## config.mk

```make
export PLATFORM = ihp-sg13g2
export DESIGN_NAME = aesha_absorb_ctrl
export DESIGN_NICKNAME = d
export VERILOG_FILES = /design/src/rtl/aesha_absorb_ctrl.sv
export SDC_FILE = /design/constraint.sdc
export NUM_CORES = 1
export LEC_CHECK = 0
export BUFFER_PORTS_ARGS = -buffer_cell sg13g2_buf_4
export CELL_PAD_IN_SITES_DETAIL_PLACEMENT = 1
export CELL_PAD_IN_SITES_GLOBAL_PLACEMENT = 1
export CORE_MARGIN = 22
export CORE_UTILIZATION = 42
export CTS_BUF_LIST = sg13g2_buf_8
export DETAILED_ROUTE_END_ITERATION = 12
export GPL_TIMING_DRIVEN = 0
export PLACE_DENSITY_LB_ADDON = 0.25
export SYNTH_ARGS = -nofsm -noshare
export SYNTH_HDL_FRONTEND = slang
export SYNTH_SLANG_ARGS = --single-unit
```

## constraint.sdc

```tcl
create_clock -name i_clk -period 2.25 [get_ports i_clk]
set_input_delay 0 -clock i_clk [delete_from_list [all_inputs] [get_ports i_clk]]
set_output_delay 0 -clock i_clk [all_outputs]
set_load 0.02 [all_outputs]
```

## src/rtl/aesha_absorb_ctrl.sv

```systemverilog
// Absorb sequencer for the AESHA sponge: captures and pads message blocks,
// then steps the state array through one XOR-absorb and NUM_ROUNDS permutation rounds per block.
module aesha_absorb_ctrl #(
  parameter int NUM_ROUNDS = 12,
  parameter int RC_W       = 4
) (
  input  logic            i_clk,
  input  logic            i_rst_n,
  input  logic            i_blk_valid,
  input  logic [31:0]     i_blk_data [0:3],
  input  logic            i_blk_last,
  input  logic [4:0]      i_blk_nbytes,
  output logic            o_blk_ready,
  output logic [31:0]     o_data [0:3],
  output logic            o_init,
  output logic            o_xor_en,
  output logic            o_round_en,
  output logic [RC_W-1:0] o_round_idx,
  output logic            o_busy,
  output logic            o_done
);

  typedef enum logic [2:0] {
    S_IDLE,
    S_ABSORB,
    S_PERMUTE,
    S_PADBLK,
    S_DONE
  } state_t;

  localparam logic [RC_W-1:0] LAST_ROUND = RC_W'(NUM_ROUNDS - 1);
  localparam logic [127:0]    PAD_BLOCK  = {8'h80, 112'd0, 8'h01};

  state_t          state_reg, state_next;
  logic [RC_W-1:0] cnt_reg, cnt_next;
  logic            first_reg, first_next;
  logic            last_reg, last_next;
  logic            full_reg, full_next;
  logic            pad_done_reg, pad_done_next;
  logic            rst_done_reg;
  logic [31:0]     data_reg [0:3];
  logic [31:0]     data_next [0:3];

  logic [4:0]      nb_sat;
  logic            pad_en;
  logic [127:0]    cap_flat;

  assign nb_sat = (i_blk_nbytes > 5'd16) ? 5'd16 : i_blk_nbytes;
  assign pad_en = i_blk_last && (nb_sat != 5'd16);

  // Byte k of the captured block sits at cap_flat[8k +: 8]; padding is applied per byte.
  generate
    for (genvar gi = 0; gi < 16; gi++) begin : g_byte
      localparam logic [4:0] IDX = 5'(gi);
      logic [7:0] b;
      always_comb begin
        b = i_blk_data[gi / 4][8 * (gi % 4) +: 8];
        if (pad_en) begin
          if (IDX == nb_sat)
            b = 8'h01;
          else if (IDX > nb_sat)
            b = 8'h00;
          if (IDX == 5'd15)
            b = b | 8'h80;
        end
      end
      assign cap_flat[8 * gi +: 8] = b;
    end
  endgenerate

  assign o_blk_ready = (state_reg == S_IDLE) && rst_done_reg;

  always_comb begin
    state_next    = state_reg;
    cnt_next      = cnt_reg;
    first_next    = first_reg;
    last_next     = last_reg;
    full_next     = full_reg;
    pad_done_next = pad_done_reg;
    data_next     = data_reg;
    case (state_reg)
      S_IDLE: begin
        if (i_blk_valid && o_blk_ready) begin
          for (int w = 0; w < 4; w++)
            data_next[w] = cap_flat[32 * w +: 32];
          last_next  = i_blk_last;
          full_next  = i_blk_last && (nb_sat == 5'd16);
          state_next = S_ABSORB;
        end
      end
      S_ABSORB: begin
        first_next = 1'b0;
        cnt_next   = '0;
        state_next = S_PERMUTE;
      end
      S_PERMUTE: begin
        if (cnt_reg == LAST_ROUND) begin
          cnt_next = '0;
          if (last_reg && (!full_reg || pad_done_reg))
            state_next = S_DONE;
          else if (last_reg)
            state_next = S_PADBLK;
          else
            state_next = S_IDLE;
        end else begin
          cnt_next = cnt_reg + 1'b1;
        end
      end
      S_PADBLK: begin
        for (int w = 0; w < 4; w++)
          data_next[w] = PAD_BLOCK[32 * w +: 32];
        pad_done_next = 1'b1;
        state_next    = S_ABSORB;
      end
      S_DONE: begin
        first_next    = 1'b1;
        last_next     = 1'b0;
        full_next     = 1'b0;
        pad_done_next = 1'b0;
        state_next    = S_IDLE;
      end
      default: state_next = S_IDLE;
    endcase
  end

  // rst_done_reg keeps ready low while reset is held even though the state is already IDLE.
  always_ff @(posedge i_clk) begin
    if (!i_rst_n) begin
      state_reg    <= S_IDLE;
      cnt_reg      <= '0;
      first_reg    <= 1'b1;
      last_reg     <= 1'b0;
      full_reg     <= 1'b0;
      pad_done_reg <= 1'b0;
      rst_done_reg <= 1'b0;
      for (int w = 0; w < 4; w++)
        data_reg[w] <= '0;
    end else begin
      state_reg    <= state_next;
      cnt_reg      <= cnt_next;
      first_reg    <= first_next;
      last_reg     <= last_next;
      full_reg     <= full_next;
      pad_done_reg <= pad_done_next;
      rst_done_reg <= 1'b1;
      for (int w = 0; w < 4; w++)
        data_reg[w] <= data_next[w];
    end
  end

  generate
    for (genvar gi = 0; gi < 4; gi++) begin : g_out
      assign o_data[gi] = data_reg[gi];
    end
  endgenerate

  assign o_init      = (state_reg == S_ABSORB) && first_reg;
  assign o_xor_en    = (state_reg == S_ABSORB);
  assign o_round_en  = (state_reg == S_PERMUTE);
  assign o_round_idx = cnt_reg;
  assign o_busy      = (state_reg != S_IDLE);
  assign o_done      = (state_reg == S_DONE);

endmodule

```

## ihp-sg13g2_excerpts/config.mk

```make
# Some lines of ihp-sg13g2/config.mk
# A value set with ?= is a default, which the design's own settings replace.
export DONT_USE_CELLS += \
sg13g2_lgcp_1 \
sg13g2_sighold \
sg13g2_slgcp_1 \
sg13g2_dfrbp_2
export IO_PLACER_V ?= Metal2
export IO_PLACER_H ?= Metal3
export CORE_MARGIN ?= 17.5
export PLACE_DENSITY ?= 0.65
export MIN_ROUTING_LAYER    ?= Metal2
export MAX_ROUTING_LAYER    ?= Metal5
```

## ihp-sg13g2_excerpts/tech.lef

```lef
# Some lines of ihp-sg13g2/lef/sg13g2_tech.lef
LAYER Metal2
  TYPE ROUTING ;
  DIRECTION VERTICAL ;
  PITCH 0.48 ;
  WIDTH 0.20 ;
END Metal2
LAYER Metal3
  TYPE ROUTING ;
  DIRECTION HORIZONTAL ;
  PITCH 0.42 ;
  WIDTH 0.20 ;
END Metal3
LAYER Metal4
  TYPE ROUTING ;
  DIRECTION VERTICAL ;
  PITCH 0.48 ;
  WIDTH 0.20 ;
END Metal4
LAYER Metal5
  TYPE ROUTING ;
  DIRECTION HORIZONTAL ;
  PITCH 0.42 ;
  WIDTH 0.20 ;
END Metal5
# Some lines of ihp-sg13g2/lef/sg13g2_stdcell.lef
SITE CoreSite
  CLASS CORE ;
  SIZE 0.48 BY 3.78 ;
END CoreSite
```

## ihp-sg13g2_excerpts/setRC.tcl

```tcl
# Some lines of ihp-sg13g2/setRC.tcl
# kohm/um and pF/um, for estimates until the routed wires are extracted.
set_layer_rc -layer Metal2 -resistance 2.53519E-03 -capacitance 1.69121E-04
set_layer_rc -layer Metal3 -resistance 1.54329E-03 -capacitance 1.82832E-04
set_layer_rc -layer Metal4 -resistance 6.31424E-04 -capacitance 1.66454E-04
set_layer_rc -layer Metal5 -resistance 6.84051E-04 -capacitance 8.57431E-05
set_wire_rc -signal -resistance 2.07259E-03 -capacitance 1.73072E-04
set_wire_rc -clock -resistance 2.48603E-03 -capacitance 1.44812E-04
```

## ihp-sg13g2_excerpts/cells.lib

```liberty
/* Excerpt of the cell library that the flow read, with its values unchanged. Cells: for some kinds
   of gate, the type with the most instances after synthesis of run 1. Some cells of the worst setup
   path after synthesis of run 1 are included. Delay tables are given for some arcs of that path,
   cut to the rows and columns near its slews and loads. Everything else is left out. */
/* ihp-sg13g2/lib/sg13g2_stdcell_typ_1p20V_25C.lib */
library (sg13g2_stdcell_typ_1p20V_25C) {
  delay_model : table_lookup;
  capacitive_load_unit (1,pf);
  leakage_power_unit : "1pW";
  time_unit : "1ns";
  voltage_unit : "1V";
  input_threshold_pct_fall : 50;
  input_threshold_pct_rise : 50;
  nom_temperature : 25;
  nom_voltage : 1.2;
  output_threshold_pct_fall : 50;
  output_threshold_pct_rise : 50;
  slew_lower_threshold_pct_fall : 20;
  slew_lower_threshold_pct_rise : 20;
  slew_upper_threshold_pct_fall : 80;
  slew_upper_threshold_pct_rise : 80;
  operating_conditions (sg13g2_stdcell_typ_1p20V_25C) {
    process : 1;
    temperature : 25;
    voltage : 1.2;
  }
  lu_table_template (TIMING_DELAY_7x7ds1) {
    variable_1 : input_net_transition;
    variable_2 : total_output_net_capacitance;
  }
  cell (sg13g2_a21oi_1) {
    area : 9.072;
    pin (Y) {
      direction : "output";
      function : "!((A1*A2)+B1)";
      max_capacitance : 0.3;
      timing () {
        related_pin : "A2";
        timing_sense : negative_unate;
        timing_type : combinational;
        cell_rise (TIMING_DELAY_7x7ds1) {
          index_1 ("0.0186, 0.0966");
          index_2 ("0.001, 0.0234");
          values ( \
            "0.0549455, 0.186451", \
            "0.0831245, 0.219637" \
          );
        }
      }
    }
    pin (A1) {
      direction : "input";
      capacitance : 0.00301392;
    }
    pin (A2) {
      direction : "input";
      capacitance : 0.00304949;
    }
    pin (B1) {
      direction : "input";
      capacitance : 0.00287829;
    }
  }
  cell (sg13g2_a22oi_1) {
    area : 10.8486;
    cell_leakage_power : 138.865;
    pin (Y) {
      direction : "output";
      function : "!((A1*A2)+(B1*B2))";
      max_capacitance : 0.3;
    }
    pin (A1) {
      direction : "input";
      capacitance : 0.00310361;
    }
    pin (A2) {
      direction : "input";
      capacitance : 0.00309569;
    }
    pin (B1) {
      direction : "input";
      capacitance : 0.00303787;
    }
    pin (B2) {
      direction : "input";
      capacitance : 0.00301539;
    }
  }
  cell (sg13g2_and2_1) {
    area : 9.072;
    pin (X) {
      direction : "output";
      function : "(A*B)";
      max_capacitance : 0.3;
      timing () {
        related_pin : "B";
        timing_sense : positive_unate;
        timing_type : combinational;
        cell_rise (TIMING_DELAY_7x7ds1) {
          index_1 ("0.0966, 0.174");
          index_2 ("0.001, 0.0234");
          values ( \
            "0.101782, 0.171414", \
            "0.12286, 0.19369" \
          );
        }
      }
    }
    pin (A) {
      direction : "input";
      capacitance : 0.00254256;
    }
    pin (B) {
      direction : "input";
      capacitance : 0.00253612;
    }
  }
  cell (sg13g2_buf_8) {
    area : 23.5872;
    pin (X) {
      direction : "output";
      function : "A";
      max_capacitance : 2.4;
      timing () {
        related_pin : "A";
        timing_sense : positive_unate;
        timing_type : combinational;
        cell_rise (TIMING_DELAY_7x7ds1) {
          index_1 ("0.0186, 0.0966, 0.174");
          index_2 ("0.001, 0.1872");
          values ( \
            "0.0558704, 0.128711", \
            "0.0936785, 0.167695", \
            "0.118276, 0.194256" \
          );
        }
      }
    }
    pin (A) {
      direction : "input";
      capacitance : 0.00856578;
    }
  }
  cell (sg13g2_dfrbpq_1) {
    area : 48.9888;
    cell_leakage_power : 510.516;
    pin (Q) {
      direction : "output";
      function : "IQ";
      max_capacitance : 0.3;
      timing () {
        related_pin : "CLK";
        timing_sense : non_unate;
        timing_type : rising_edge;
        cell_fall (TIMING_DELAY_7x7ds1) {
          index_1 ("0.0186, 0.0966");
          index_2 ("0.001, 0.0234");
          values ( \
            "0.154285, 0.209118", \
            "0.191894, 0.246853" \
          );
        }
      }
    }
    pin (CLK) {
      direction : "input";
      capacitance : 0.00276968;
    }
    pin (D) {
      direction : "input";
      capacitance : 0.00141962;
    }
    pin (RESET_B) {
      direction : "input";
      capacitance : 0.00508666;
    }
    ff (IQ,IQN) {
      clear : "RESET_B'";
      clocked_on : "CLK";
      next_state : "D";
    }
  }
  cell (sg13g2_nand2_1) {
    area : 7.2576;
    cell_leakage_power : 81.2456;
    pin (Y) {
      direction : "output";
      function : "!(A*B)";
      max_capacitance : 0.3;
    }
    pin (A) {
      direction : "input";
      capacitance : 0.00288593;
    }
    pin (B) {
      direction : "input";
      capacitance : 0.00297812;
    }
  }
  cell (sg13g2_nor2_1) {
    area : 7.2576;
    cell_leakage_power : 82.9235;
    pin (Y) {
      direction : "output";
      function : "!(A+B)";
      max_capacitance : 0.3;
    }
    pin (A) {
      direction : "input";
      capacitance : 0.00304068;
    }
    pin (B) {
      direction : "input";
      capacitance : 0.00291906;
    }
  }
  cell (sg13g2_o21ai_1) {
    area : 9.072;
    cell_leakage_power : 126.64;
    pin (Y) {
      direction : "output";
      function : "!((A1+A2)*B1)";
      max_capacitance : 0.3;
      timing () {
        related_pin : "A1";
        timing_sense : negative_unate;
        timing_type : combinational;
        cell_rise (TIMING_DELAY_7x7ds1) {
          index_1 ("0.0186, 0.0966");
          index_2 ("0.001, 0.0234, 0.039");
          values ( \
            "0.0668415, 0.223627, 0.330984", \
            "0.0953483, 0.256032, 0.363672" \
          );
        }
      }
    }
    pin (A1) {
      direction : "input";
      capacitance : 0.00337155;
    }
    pin (A2) {
      direction : "input";
      capacitance : 0.0033406;
    }
    pin (B1) {
      direction : "input";
      capacitance : 0.00320963;
    }
  }
  cell (sg13g2_or2_1) {
    area : 9.072;
    pin (X) {
      direction : "output";
      function : "(A+B)";
      max_capacitance : 0.3;
      timing () {
        related_pin : "A";
        timing_sense : positive_unate;
        timing_type : combinational;
        cell_fall (TIMING_DELAY_7x7ds1) {
          index_1 ("0.0186, 0.0966");
          index_2 ("0.001, 0.0234");
          values ( \
            "0.0927283, 0.157376", \
            "0.122088, 0.187558" \
          );
        }
      }
    }
    pin (A) {
      direction : "input";
      capacitance : 0.00246875;
    }
    pin (B) {
      direction : "input";
      capacitance : 0.00229712;
    }
  }
}
```

== Use of the excerpt's cells after synthesis of run 1 ==
{| class="wikitable"
|+ Instances and area
! library cell !! number !! area of all instances (um^2)
|-
| dfrbpq_1 || 140 || 6,858.4
|-
| nand2_1 || 80 || 580.6
|-
| nor2_1 || 79 || 573.4
|-
| a22oi_1 || 62 || 672.6
|-
| a21oi_1 || 46 || 417.3
|-
| o21ai_1 || 46 || 417.3
|-
| and2_1 || 10 || 90.7
|-
| buf_8 || 5 || 117.9
|-
| or2_1 || 3 || 27.2
|-
| other types (20) || 175 || 1,602.1
|-
| total || 646 || 11,357.6
|}

== Slew, load and delay along the worst setup path after synthesis of run 1 ==
Ideal clock, no wire load.

* Kind: register to register
* Clock arrival at the launching flip-flop: 0.0000 ns

{| class="wikitable"
|+ Arc by arc
! library cell !! pins !! edges !! input slew (ns) !! fanout !! load capacitance (pF) !! cell delay (ns) !! arrival at the output (ns)
|-
| dfrbpq_1 || CLK to Q || rise to fall || 0.0000 || 1 || 0.0084 || 0.1635 || 0.1635
|-
| buf_8 || A to X || fall to fall || 0.0358 || 7 || 0.0247 || 0.0796 || 0.2431
|-
| or2_1 || A to X || fall to fall || 0.0254 || 1 || 0.0026 || 0.0998 || 0.3429
|-
| buf_2 || A to X || fall to fall || 0.0270 || 4 || 0.0118 || 0.0796 || 0.4225
|-
| o21ai_1 || A1 to Y || fall to rise || 0.0317 || 3 || 0.0088 || 0.1263 || 0.5488
|-
| and2_1 || B to X || rise to rise || 0.1261 || 1 || 0.0087 || 0.1339 || 0.6827
|-
| buf_8 || A to X || rise to rise || 0.0510 || 6 || 0.0354 || 0.0851 || 0.7679
|-
| buf_8 || A to X || rise to rise || 0.0324 || 10 || 0.0311 || 0.0744 || 0.8422
|-
| nand4_1 || B to Y || rise to fall || 0.0295 || 1 || 0.0030 || 0.0908 || 0.9331
|-
| a21oi_1 || A2 to Y || fall to rise || 0.0761 || 1 || 0.0014 || 0.0782 || 1.0113
|}

* Arrival: 1.0113 ns
* Required time: 2.1238 ns
* Path slack: 1.1125 ns

==> results of run 1 <==
[Yosys cell counts (all sizes together)]
master	number	area (sq um)
a21o	11	139.7
a21oi	50	475.4
nor2b	5	45.36
o21ai	46	417.3
nand2	81	591.5
or2	3	27.22
nand3b	1	12.70
nand4	5	54.43
tiehi	1	7.258
a22oi	62	672.6
nor4	7	87.09
nand3	32	290.3
inv	41	223.2
buf	49	540.7
and2	10	90.72
dfrbpq	140	6858
nor3	14	141.5
nand2b	4	36.29
nor2	81	595.1
mux2	2	36.29
a221oi	1	14.52
[through the flow]
stage	hold WS (ns)	area (sq um)	power (mW)	utilization [%]
global placement	0.09503	16320	4.878	61.15
CTS	0.01445	19950	7.546	74.79
floorplan	0.03223	12370	4.324	-
global route	0.05823	19950	7.929	74.79
finish	0.08046	19950	7.719	74.79
detailed placement	0.09627	16580	4.951	62.13
[area by class of cell]
cell class                      count  share of cell area [%]
Timing Repair Buffer              440                   31.90
Inverter                           41                   1.118
Multi-Input combinational cell    415                   18.69
Tie cell                          140                   5.092
Sequential cell                   140                   34.37
Buffer                             49                   2.710
Clock buffer                       49                   5.792
Clock inverter                     12                  0.3273
[worst paths after layout]
path / cells past startpoint / endpoint / slack (ns) / from
min reg2reg: 2 / o_data[3] / 0.29 / o_data[3]
max: 11 / o_data[18] / 0.35 / state_reg[1]
max reg2reg: 11 / o_data[18] / 0.35 / state_reg[1]
min: 5 / o_data[88] / 0.08 / i_blk_nbytes[3]
[cells by family (layout without fill, tap and decap cells)]
group / count (synthesis) / count (layout) / share of synthesized area (%)
DFF: 140 / 140 / 60.39
and+or+nand+nor: 243 / 243 / 17.37
other: 1 / 140 / 0.06390
buffers and inverters: 90 / 591 / 6.726
AOI/OAI and AO/OA: 170 / 170 / 15.14
muxes: 2 / 2 / 0.3195
[routing by layer]
| layer | track usage, % | vias to the layer above |
|---|---|---|
| Metal5 | 0 | - |
| Metal4 | 2.200 | 8 |
| Metal3 | 19.69 | 436 |
| Metal2 | 40.26 | 3892 |
| Metal1 | - | 3447 |
[repair_timing]
| item | 4_1_cts | 5_1_grt |
|---|---|---|
| gates resized for setup | 0 | 0 |
| endpoints found under the hold margin | 130 | 0 |
| hold buffers | 132 | 0 |
[power by group through the flow]
stage	clock network [mW]	logic, mW	registers [mW]
final	2.53	1.44	3.75
after global routing	2.64	1.53	3.76
after CTS	2.46	1.36	3.73
after detailed placement	0	1.19	3.76
after global placement	0	1.13	3.75
after floorplan	0	0.477	3.85
[critical path: stages (launching register included)]
cell,delay [ns]
dfrbpq_1,0.17
buf_4,0.11
or2_1,0.08
buf_2,0.09
o21ai_1,0.13
nand2_1,0.10
buf_4,0.11
buf_1,0.23
buf_4,0.18
buf_1,0.19
a22oi_1,0.15
nor2_1,0.19
==> results.cfg, run 1 <==
[outcome]
run_status = complete, but fails checks
violations = fanout limit

[timing]
layout_setup_ws_ns = 0.3528
clock.fmax_mhz = 527.1
drv_fanout = 1
post-route-min-period_ns = 1.897
transition_time_at_the_pin_with_the_least_slew_margin_ns = 0.4977
setup-violations-final = 0
finalHoldViolCount = 0
final_min_period_over_clock_period_pct = 84.32
rsz0062_at_grt = false
worst_clock_skew_ns = 0.01097
slew-limit-headroom_pct = 80.15
finalMaxSlewViolations = 0
setup_tns_ns = 0

[flow_run]
drv.max_cap_violation_count = 0

[worst_setup_path]
worst_setup_path_end_kind = flop
worst-setup-path-type = reg2reg
path_max_fanout = 8
crit_path_start_kind = flop
cp.arrival_ns = 2.04
cp.required_ns = 2.39

[drt]
wl_metal4_mm = 4.072
drt.antenna.violating_nets = 0
detailed_router_s_first_iteration_violation_count = 543
wirelength_routed_mm = 49.32
firstDrtPassIters = 4
via_count = 7783
wl_per_cell_um = 38.35
drcViolationCount = 0
wl_metal2_mm = 26.37
dr.max_layer_used = Metal5
detailroute.wirelength.metal3_mm = 18.84
routed_via_count_divided_by_cell_count = 6.052

[global_routing]
grt-ovfl-total = 0
maximum_number_of_pins_on_one_net_before_global_route_repair = 17
overall_track_demand_over_capacity_in_global_routing_pct = 14.88
grt_pass1_wl_mm = 69.51
via_count_of_the_first_global_routing_pass = 8046
antenna_found_initial = 0

[floorplan]
die_extent_in_y_um = 208.5
design.die.area_sq_um = 43460
core_area_sq_um = 26680
start_util_pct = 42.57
die_width_um = 208.5
design.portCount = 275
nWellTaps = 0
placement_rows = 43

[pwr]
netSwitchingFraction_pct = 23.13
pwr-share-comb_pct = 18.7
cellPowerDensity_nw_per_um2 = 386.8
vdd.ir_drop.worst_uv = 4526
seq_power_share_pct = 48.6
switchingPower_mw = 1.785
share_clk_of_total_power_pct = 32.8
power.static_leakage_nw = 465.1
power_report.internal_total_mw = 5.933

[placement]
port_buffers = 272
placedCellCount = 1093
hpwlAfterDp_mm = 29.25
place_worst_setup_slack_ns = 0.5846
routabilityCongestion = 0.5922

[clock_network]
worstSkewPairLatency_ns = 0.31
clkSlewWorstSetupHoldPaths_ns = 0.03
cts_root_buffer = buf_8
cts_tree = built
postCtsSetupBuffers = 0
cts-buffers-inserted = 49
htree_levels = 5
clkSinkCount = 140
max-clock-path-buffers = 3

[final_layout]
fillers = 1605
n_antenna_cell = 0
post_route_cells_drive_above_1_share_pct = 27.99
nNetsFinal = 1413
footprint_of_the_multi_input_gates_sq_um = 3730
regArea_sq_um = 6858
layout.cells.most_common_list = 283 x buf_4, 140 x dfrbpq_1, 140 x tiehi
finalNonFillerCells = 1286
flow.area_growth_from_synthesis_pct = 75.66
largest_register_ffs = 128
final_common_cell = buf_4

[hold_path]
hp-class = in2reg

[yosys]
synthesis.instances = 646
synth_cell_type_count = 29
ys.warnings.count = 1
syn-cell-area_sq_um = 11360
synth-seq-area-share_pct = 60.39
synth_seq_cells = 140
avgSynthCellArea_sq_um = 17.59
Note: power is estimated with default switching activity, not from simulation.
==> run 2, diff against run 1 <==
--- a/config.mk
+++ b/config.mk
@@ -9,7 +9,7 @@
 export CELL_PAD_IN_SITES_DETAIL_PLACEMENT = 1
 export CELL_PAD_IN_SITES_GLOBAL_PLACEMENT = 1
 export CORE_MARGIN = 22
-export CORE_UTILIZATION = 42
+export CORE_UTILIZATION = 35
 export CTS_BUF_LIST = sg13g2_buf_8
 export DETAILED_ROUTE_END_ITERATION = 12
 export GPL_TIMING_DRIVEN = 0
==> constraint.sdc (replaced) <==
create_clock -name i_clk -period 1.7 [get_ports i_clk]
set_input_delay 0 -clock i_clk [delete_from_list [all_inputs] [get_ports i_clk]]
set_output_delay 0 -clock i_clk [all_outputs]
set_load 0.02 [all_outputs]
==> results.cfg, run 2 (synthesized netlist as in run 1, its figures left out) <==
[global_routing]
maximum_number_of_pins_on_one_net_before_global_route_repair = 17
grt_pass1_wl_mm = 61.93
via_count_of_the_first_global_routing_pass = 7496
overall_track_demand_over_capacity_in_global_routing_pct = 11.13
grt-ovfl-total = 0
antenna_found_initial = 0

[clock_network]
cts_tree = built
cts-buffers-inserted = 49
max-clock-path-buffers = 3
clkSlewWorstSetupHoldPaths_ns = 0.03
htree_levels = 5
worstSkewPairLatency_ns = 0.31
clkSinkCount = 140
cts_root_buffer = buf_8

[final_layout]
largest_register_ffs = 128
end_of_flow_core_utilization_pct = 62.51
n_antenna_cell = 0
regArea_sq_um = 6858
layout.cells.most_common_list = 283 x buf_4, 140 x dfrbpq_1, 140 x tiehi
fillers = 2025
final_common_cell = buf_4
footprint_of_the_multi_input_gates_sq_um = 3734
fin_area_sq_um = 19990
post_route_cells_drive_above_1_share_pct = 28.42
flow.area_growth_from_synthesis_pct = 75.98
nNetsFinal = 1415

[worst_setup_path]
crit_path_start_kind = flop
cp.arrival_ns = 1.75
r2r_cells = 11
worst_path_largest_cell_delay_ns = 0.18
cp.required_ns = 1.89
crit_path_frequent_cell = buf_2
path_max_fanout = 8
number_of_gates_on_the_worst_path_with_buffers_counted = 11
timing.reg2reg.setup_slack_ns = 0.14
crit_chain = buf_8, or2_1, buf_2, o21ai_1, nand2_2, buf_4, buf_2, buf_4, buf_2, a22oi_1, nor2_1
cpMaxStageDelayCell = dfrbpq_1
worst-setup-path-type = reg2reg
cp.buffers_inverters = 6
worst_setup_path_end_kind = flop
crit_family = buffers and inverters

[drt]
wl_metal4_mm = 1.234
wl_metal2_mm = 23.88
drt.antenna.violating_nets = 0
routed_via_count_divided_by_cell_count = 5.314
detailroute.wirelength.metal3_mm = 16.98
wirelength_routed_mm = 42.09
drcViolationCount = 0
detailed_router_s_first_iteration_violation_count = 309
via_count = 6844
wl_per_cell_um = 32.68
firstDrtPassIters = 4

[floorplan]
design.portCount = 275
start_util_pct = 35.52
die_extent_in_y_um = 224.2
nWellTaps = 0
die_width_um = 224.2
core_area_sq_um = 31980
placement_rows = 47
design.die.area_sq_um = 50250

[timing]
drv_fanout = 1
final_min_period_over_clock_period_pct = 92.05
setup-violations-final = 0
post-route-min-period_ns = 1.565
fin_worst_hold_slack_ns = 0.03334
transition_time_at_the_pin_with_the_least_slew_margin_ns = 0.4594
slew-limit-headroom_pct = 81.68
finalHoldViolCount = 0
clock.fmax_mhz = 639.0
finalMaxSlewViolations = 0
worst_clock_skew_ns = 0.01076

[hold_path]
hp-class = in2reg
timing.hold.worst_path_depth = 4

[placement]
hpwlAfterDp_mm = 29.88
port_buffers = 272
routabilityCongestion = 0.6024
placement.cell_area_sq_um = 16580

[pwr]
power.static_leakage_nw = 811.4
vdd.ir_drop.worst_uv = 6258
cellPowerDensity_nw_per_um2 = 501.7
overall_power_consumption_mw = 10.03

[flow_run]
drv.max_cap_violation_count = 0

[outcome]
run_status = complete, but fails checks
violations = fanout limit
-- run 2: cell types whose count changed in the layout (fill, tap and decap cells not counted), sizes merged --
cell,before,now
dlygate4sd3,132,133
buf,406,407
-- run 2: final timing paths --
kind | endpoint | start
max | o_data[124] | state_reg[0]
max reg2reg | o_data[124] | state_reg[0]
min | o_data[40] | i_blk_nbytes[3]
min reg2reg | o_data[1] | o_data[1]
-- run 2: report_power, final --
part,internal [mW],switching (mW)
clock,2.13,1.13
combinational,0.892,0.935
sequential,4.84,0.112
-- run 2: per-layer routing --
layer	global-route usage [%]	vias up	share of wire (%)
Metal3	16.10	101	40
Metal4	0.5669	0	2.9
Metal5	0	-	0
Metal1	-	3457	-
Metal2	29.46	3286	57
-- run 2: metrics by stage --
step | instances | TNS (ns) | setup slack [ns]
after floorplan | 785 | 0 | 0.5625
after detailed placement | 1093 | -0.6768 | -0.05769
after CTS | 1287 | 0 | 0.01309
after global placement | 1057 | 0 | 0.3199
final | 1288 | 0 | 0.1351
after global routing | 1288 | -0.04584 | -0.02233
-- run 2: cell type report --
type | instances | share of cell area, %
Tie cell | 140 | 5.083
Sequential cell | 140 | 34.31
Timing Repair Buffer | 442 | 32.00
Buffer | 49 | 2.705
Inverter | 41 | 1.116
Clock inverter | 12 | 0.3267
Multi-Input combinational cell | 415 | 18.68
Clock buffer | 49 | 5.781
-- run 2: worst min-delay path, cell delays in order --
cell and delay (ns):
buf_4 0.06, buf_1 0.08, a22oi_1 0.09, o21ai_1 0.07
-- run 2: repair_timing --
| action | 4_1_cts | 5_1_grt |
|---|---|---|
| endpoints found under the hold margin | 131 | 0 |
| hold buffers | 133 | 0 |
| endpoints found under the setup margin | 21 | 44 |
| pin swaps | 0 | 1 |
| gates resized for setup | 1 | 5 |
| setup buffers | 0 | 1 |
==> run 3, diff against run 2 <==
--- a/config.mk
+++ b/config.mk
@@ -13,7 +13,7 @@
 export CTS_BUF_LIST = sg13g2_buf_8
 export DETAILED_ROUTE_END_ITERATION = 12
 export GPL_TIMING_DRIVEN = 0
-export PLACE_DENSITY_LB_ADDON = 0.25
+export PLACE_DENSITY = 0.81
 export SYNTH_ARGS = -nofsm -noshare
 export SYNTH_HDL_FRONTEND = slang
 export SYNTH_SLANG_ARGS = --single-unit
==> results.cfg, run 3 (synthesized netlist as in run 1, its figures left out) <==
[drt]
detailroute.wirelength.metal3_mm = 16.59
drcViolationCount = 0
drt.antenna.violating_nets = 0
wl_metal4_mm = 1.834
via_count = 7023
detailed_router_s_first_iteration_violation_count = 429
wirelength_routed_mm = 42.55
firstDrtPassIters = 4
wl_metal2_mm = 24.12
wl_per_cell_um = 33.06
routed_via_count_divided_by_cell_count = 5.457

[timing]
final_min_period_over_clock_period_pct = 94.72
worst_clock_skew_ns = 0.005784
transition_time_at_the_pin_with_the_least_slew_margin_ns = 0.5159
slew-limit-headroom_pct = 79.42
setup_tns_ns = 0
clock.fmax_mhz = 621.0
setup-violations-final = 0
finalHoldViolCount = 0
post-route-min-period_ns = 1.610
rsz0062_at_grt = false
finalMaxSlewViolations = 0
drv_fanout = 1

[clock_network]
clkSlewWorstSetupHoldPaths_ns = 0.03
cts_root_buffer = buf_8
clkSinkCount = 140
worstSkewPairLatency_ns = 0.30
max-clock-path-buffers = 3
cts_tree = built
cts-buffers-inserted = 49
htree_levels = 5

[pwr]
cellPowerDensity_nw_per_um2 = 502.6
power.static_leakage_nw = 803.3
vdd.ir_drop.worst_uv = 6065
overall_power_consumption_mw = 10.05

[final_layout]
fin_area_sq_um = 19990
n_antenna_cell = 0
largest_register_ffs = 128
nNetsFinal = 1414
post_route_cells_drive_above_1_share_pct = 28.28
layout.cells.most_common_list = 284 x buf_4, 140 x dfrbpq_1, 140 x tiehi
flow.area_growth_from_synthesis_pct = 75.93
final_common_cell = buf_4
finalNonFillerCells = 1287

[placement]
hpwlAfterDp_mm = 29.57
placedCellCount = 1093
placement.cell_area_sq_um = 16580
port_buffers = 272
routabilityCongestion = 0.5910

[outcome]
run_status = complete, but fails checks
violations = fanout limit

[worst_setup_path]
crit_path_start_kind = flop
cp.required_ns = 1.84
worst_setup_path_end_kind = flop
path_max_fanout = 8
worst-setup-path-type = reg2reg
cp.arrival_ns = 1.75

[floorplan]
placement_rows = 47
core_area_sq_um = 31980
die_width_um = 224.2
start_util_pct = 35.52
die_extent_in_y_um = 224.2
design.die.area_sq_um = 50250
nWellTaps = 0
design.portCount = 275

[global_routing]
via_count_of_the_first_global_routing_pass = 7398
antenna_found_initial = 0
grt-ovfl-total = 0
grt_pass1_wl_mm = 61.93
maximum_number_of_pins_on_one_net_before_global_route_repair = 17
overall_track_demand_over_capacity_in_global_routing_pct = 11.19

[hold_path]
hp-class = in2reg

[flow_run]
drv.max_cap_violation_count = 0
[run 3: path summary, 6_finish.rpt]
path | start | to | slack, ns | depth (start not counted)
hold / removal | i_rst_n | o_data[96] | 0.03 | 4
hold reg to reg | o_data[36] | o_data[36] | 0.28 | 2
setup / recovery | rst_done_reg | o_data[55] | 0.09 | 8
setup reg to reg | rst_done_reg | o_data[55] | 0.09 | 8
[run 3: layer usage]
layer	track usage, %	up-vias	part of all wire [%]
Metal1	-	3448	-
Metal3	15.39	204	39
Metal5	0	-	0
Metal2	30.72	3371	57
Metal4	0.4884	0	4.3
[run 3: cell type report]
type	count	area, sq um
plain buffers	49	540.7
clock buffers	49	1156
clock inverters	12	65.32
fillers	2058	11990
inverters	41	223.2
multi-input cells	415	3734
flip-flops and latches	140	6858
tie cells	140	1016
repair buffers	441	6392
[run 3: what timing repair did]
item | in CTS | in global routing
setup endpoints to repair | 8 | 36
pin swaps | 0 | 2
endpoints found under the hold margin | 131 | 0
setup buffers | 0 | 0
hold buffers | 133 | 0
resized for setup | 1 | 4
[run 3: through the flow]
| stage | util [%] | hold WS (ns) | worst slack, ns |
|---|---|---|---|
| after floorplan | - | 0.03223 | 0.5625 |
| after global placement | 51.02 | 0.09890 | 0.3502 |
| after detailed placement | 51.84 | 0.1038 | -0.001744 |
| after CTS | 62.46 | 0.003526 | 0.08779 |
| after global routing | 62.50 | 0.02130 | 0.0007974 |
| final | 62.50 | 0.03169 | 0.08973 |
[run 3: worst max-delay path, cell delays in order (launching register included)]
cell and delay, ns:
dfrbpq_1 0.21, nand2_2 0.10, nor4_2 0.34, nand2_1 0.13, buf_4 0.10, buf_1 0.14, a21o_1 0.14, buf_2 0.12
o21ai_1 0.17
[run 3: where the power goes]
part,switching (mW),internal [mW],total [mW]
sequential,0.111,4.84,4.95
clock,1.14,2.13,3.26
combinational,0.939,0.893,1.83
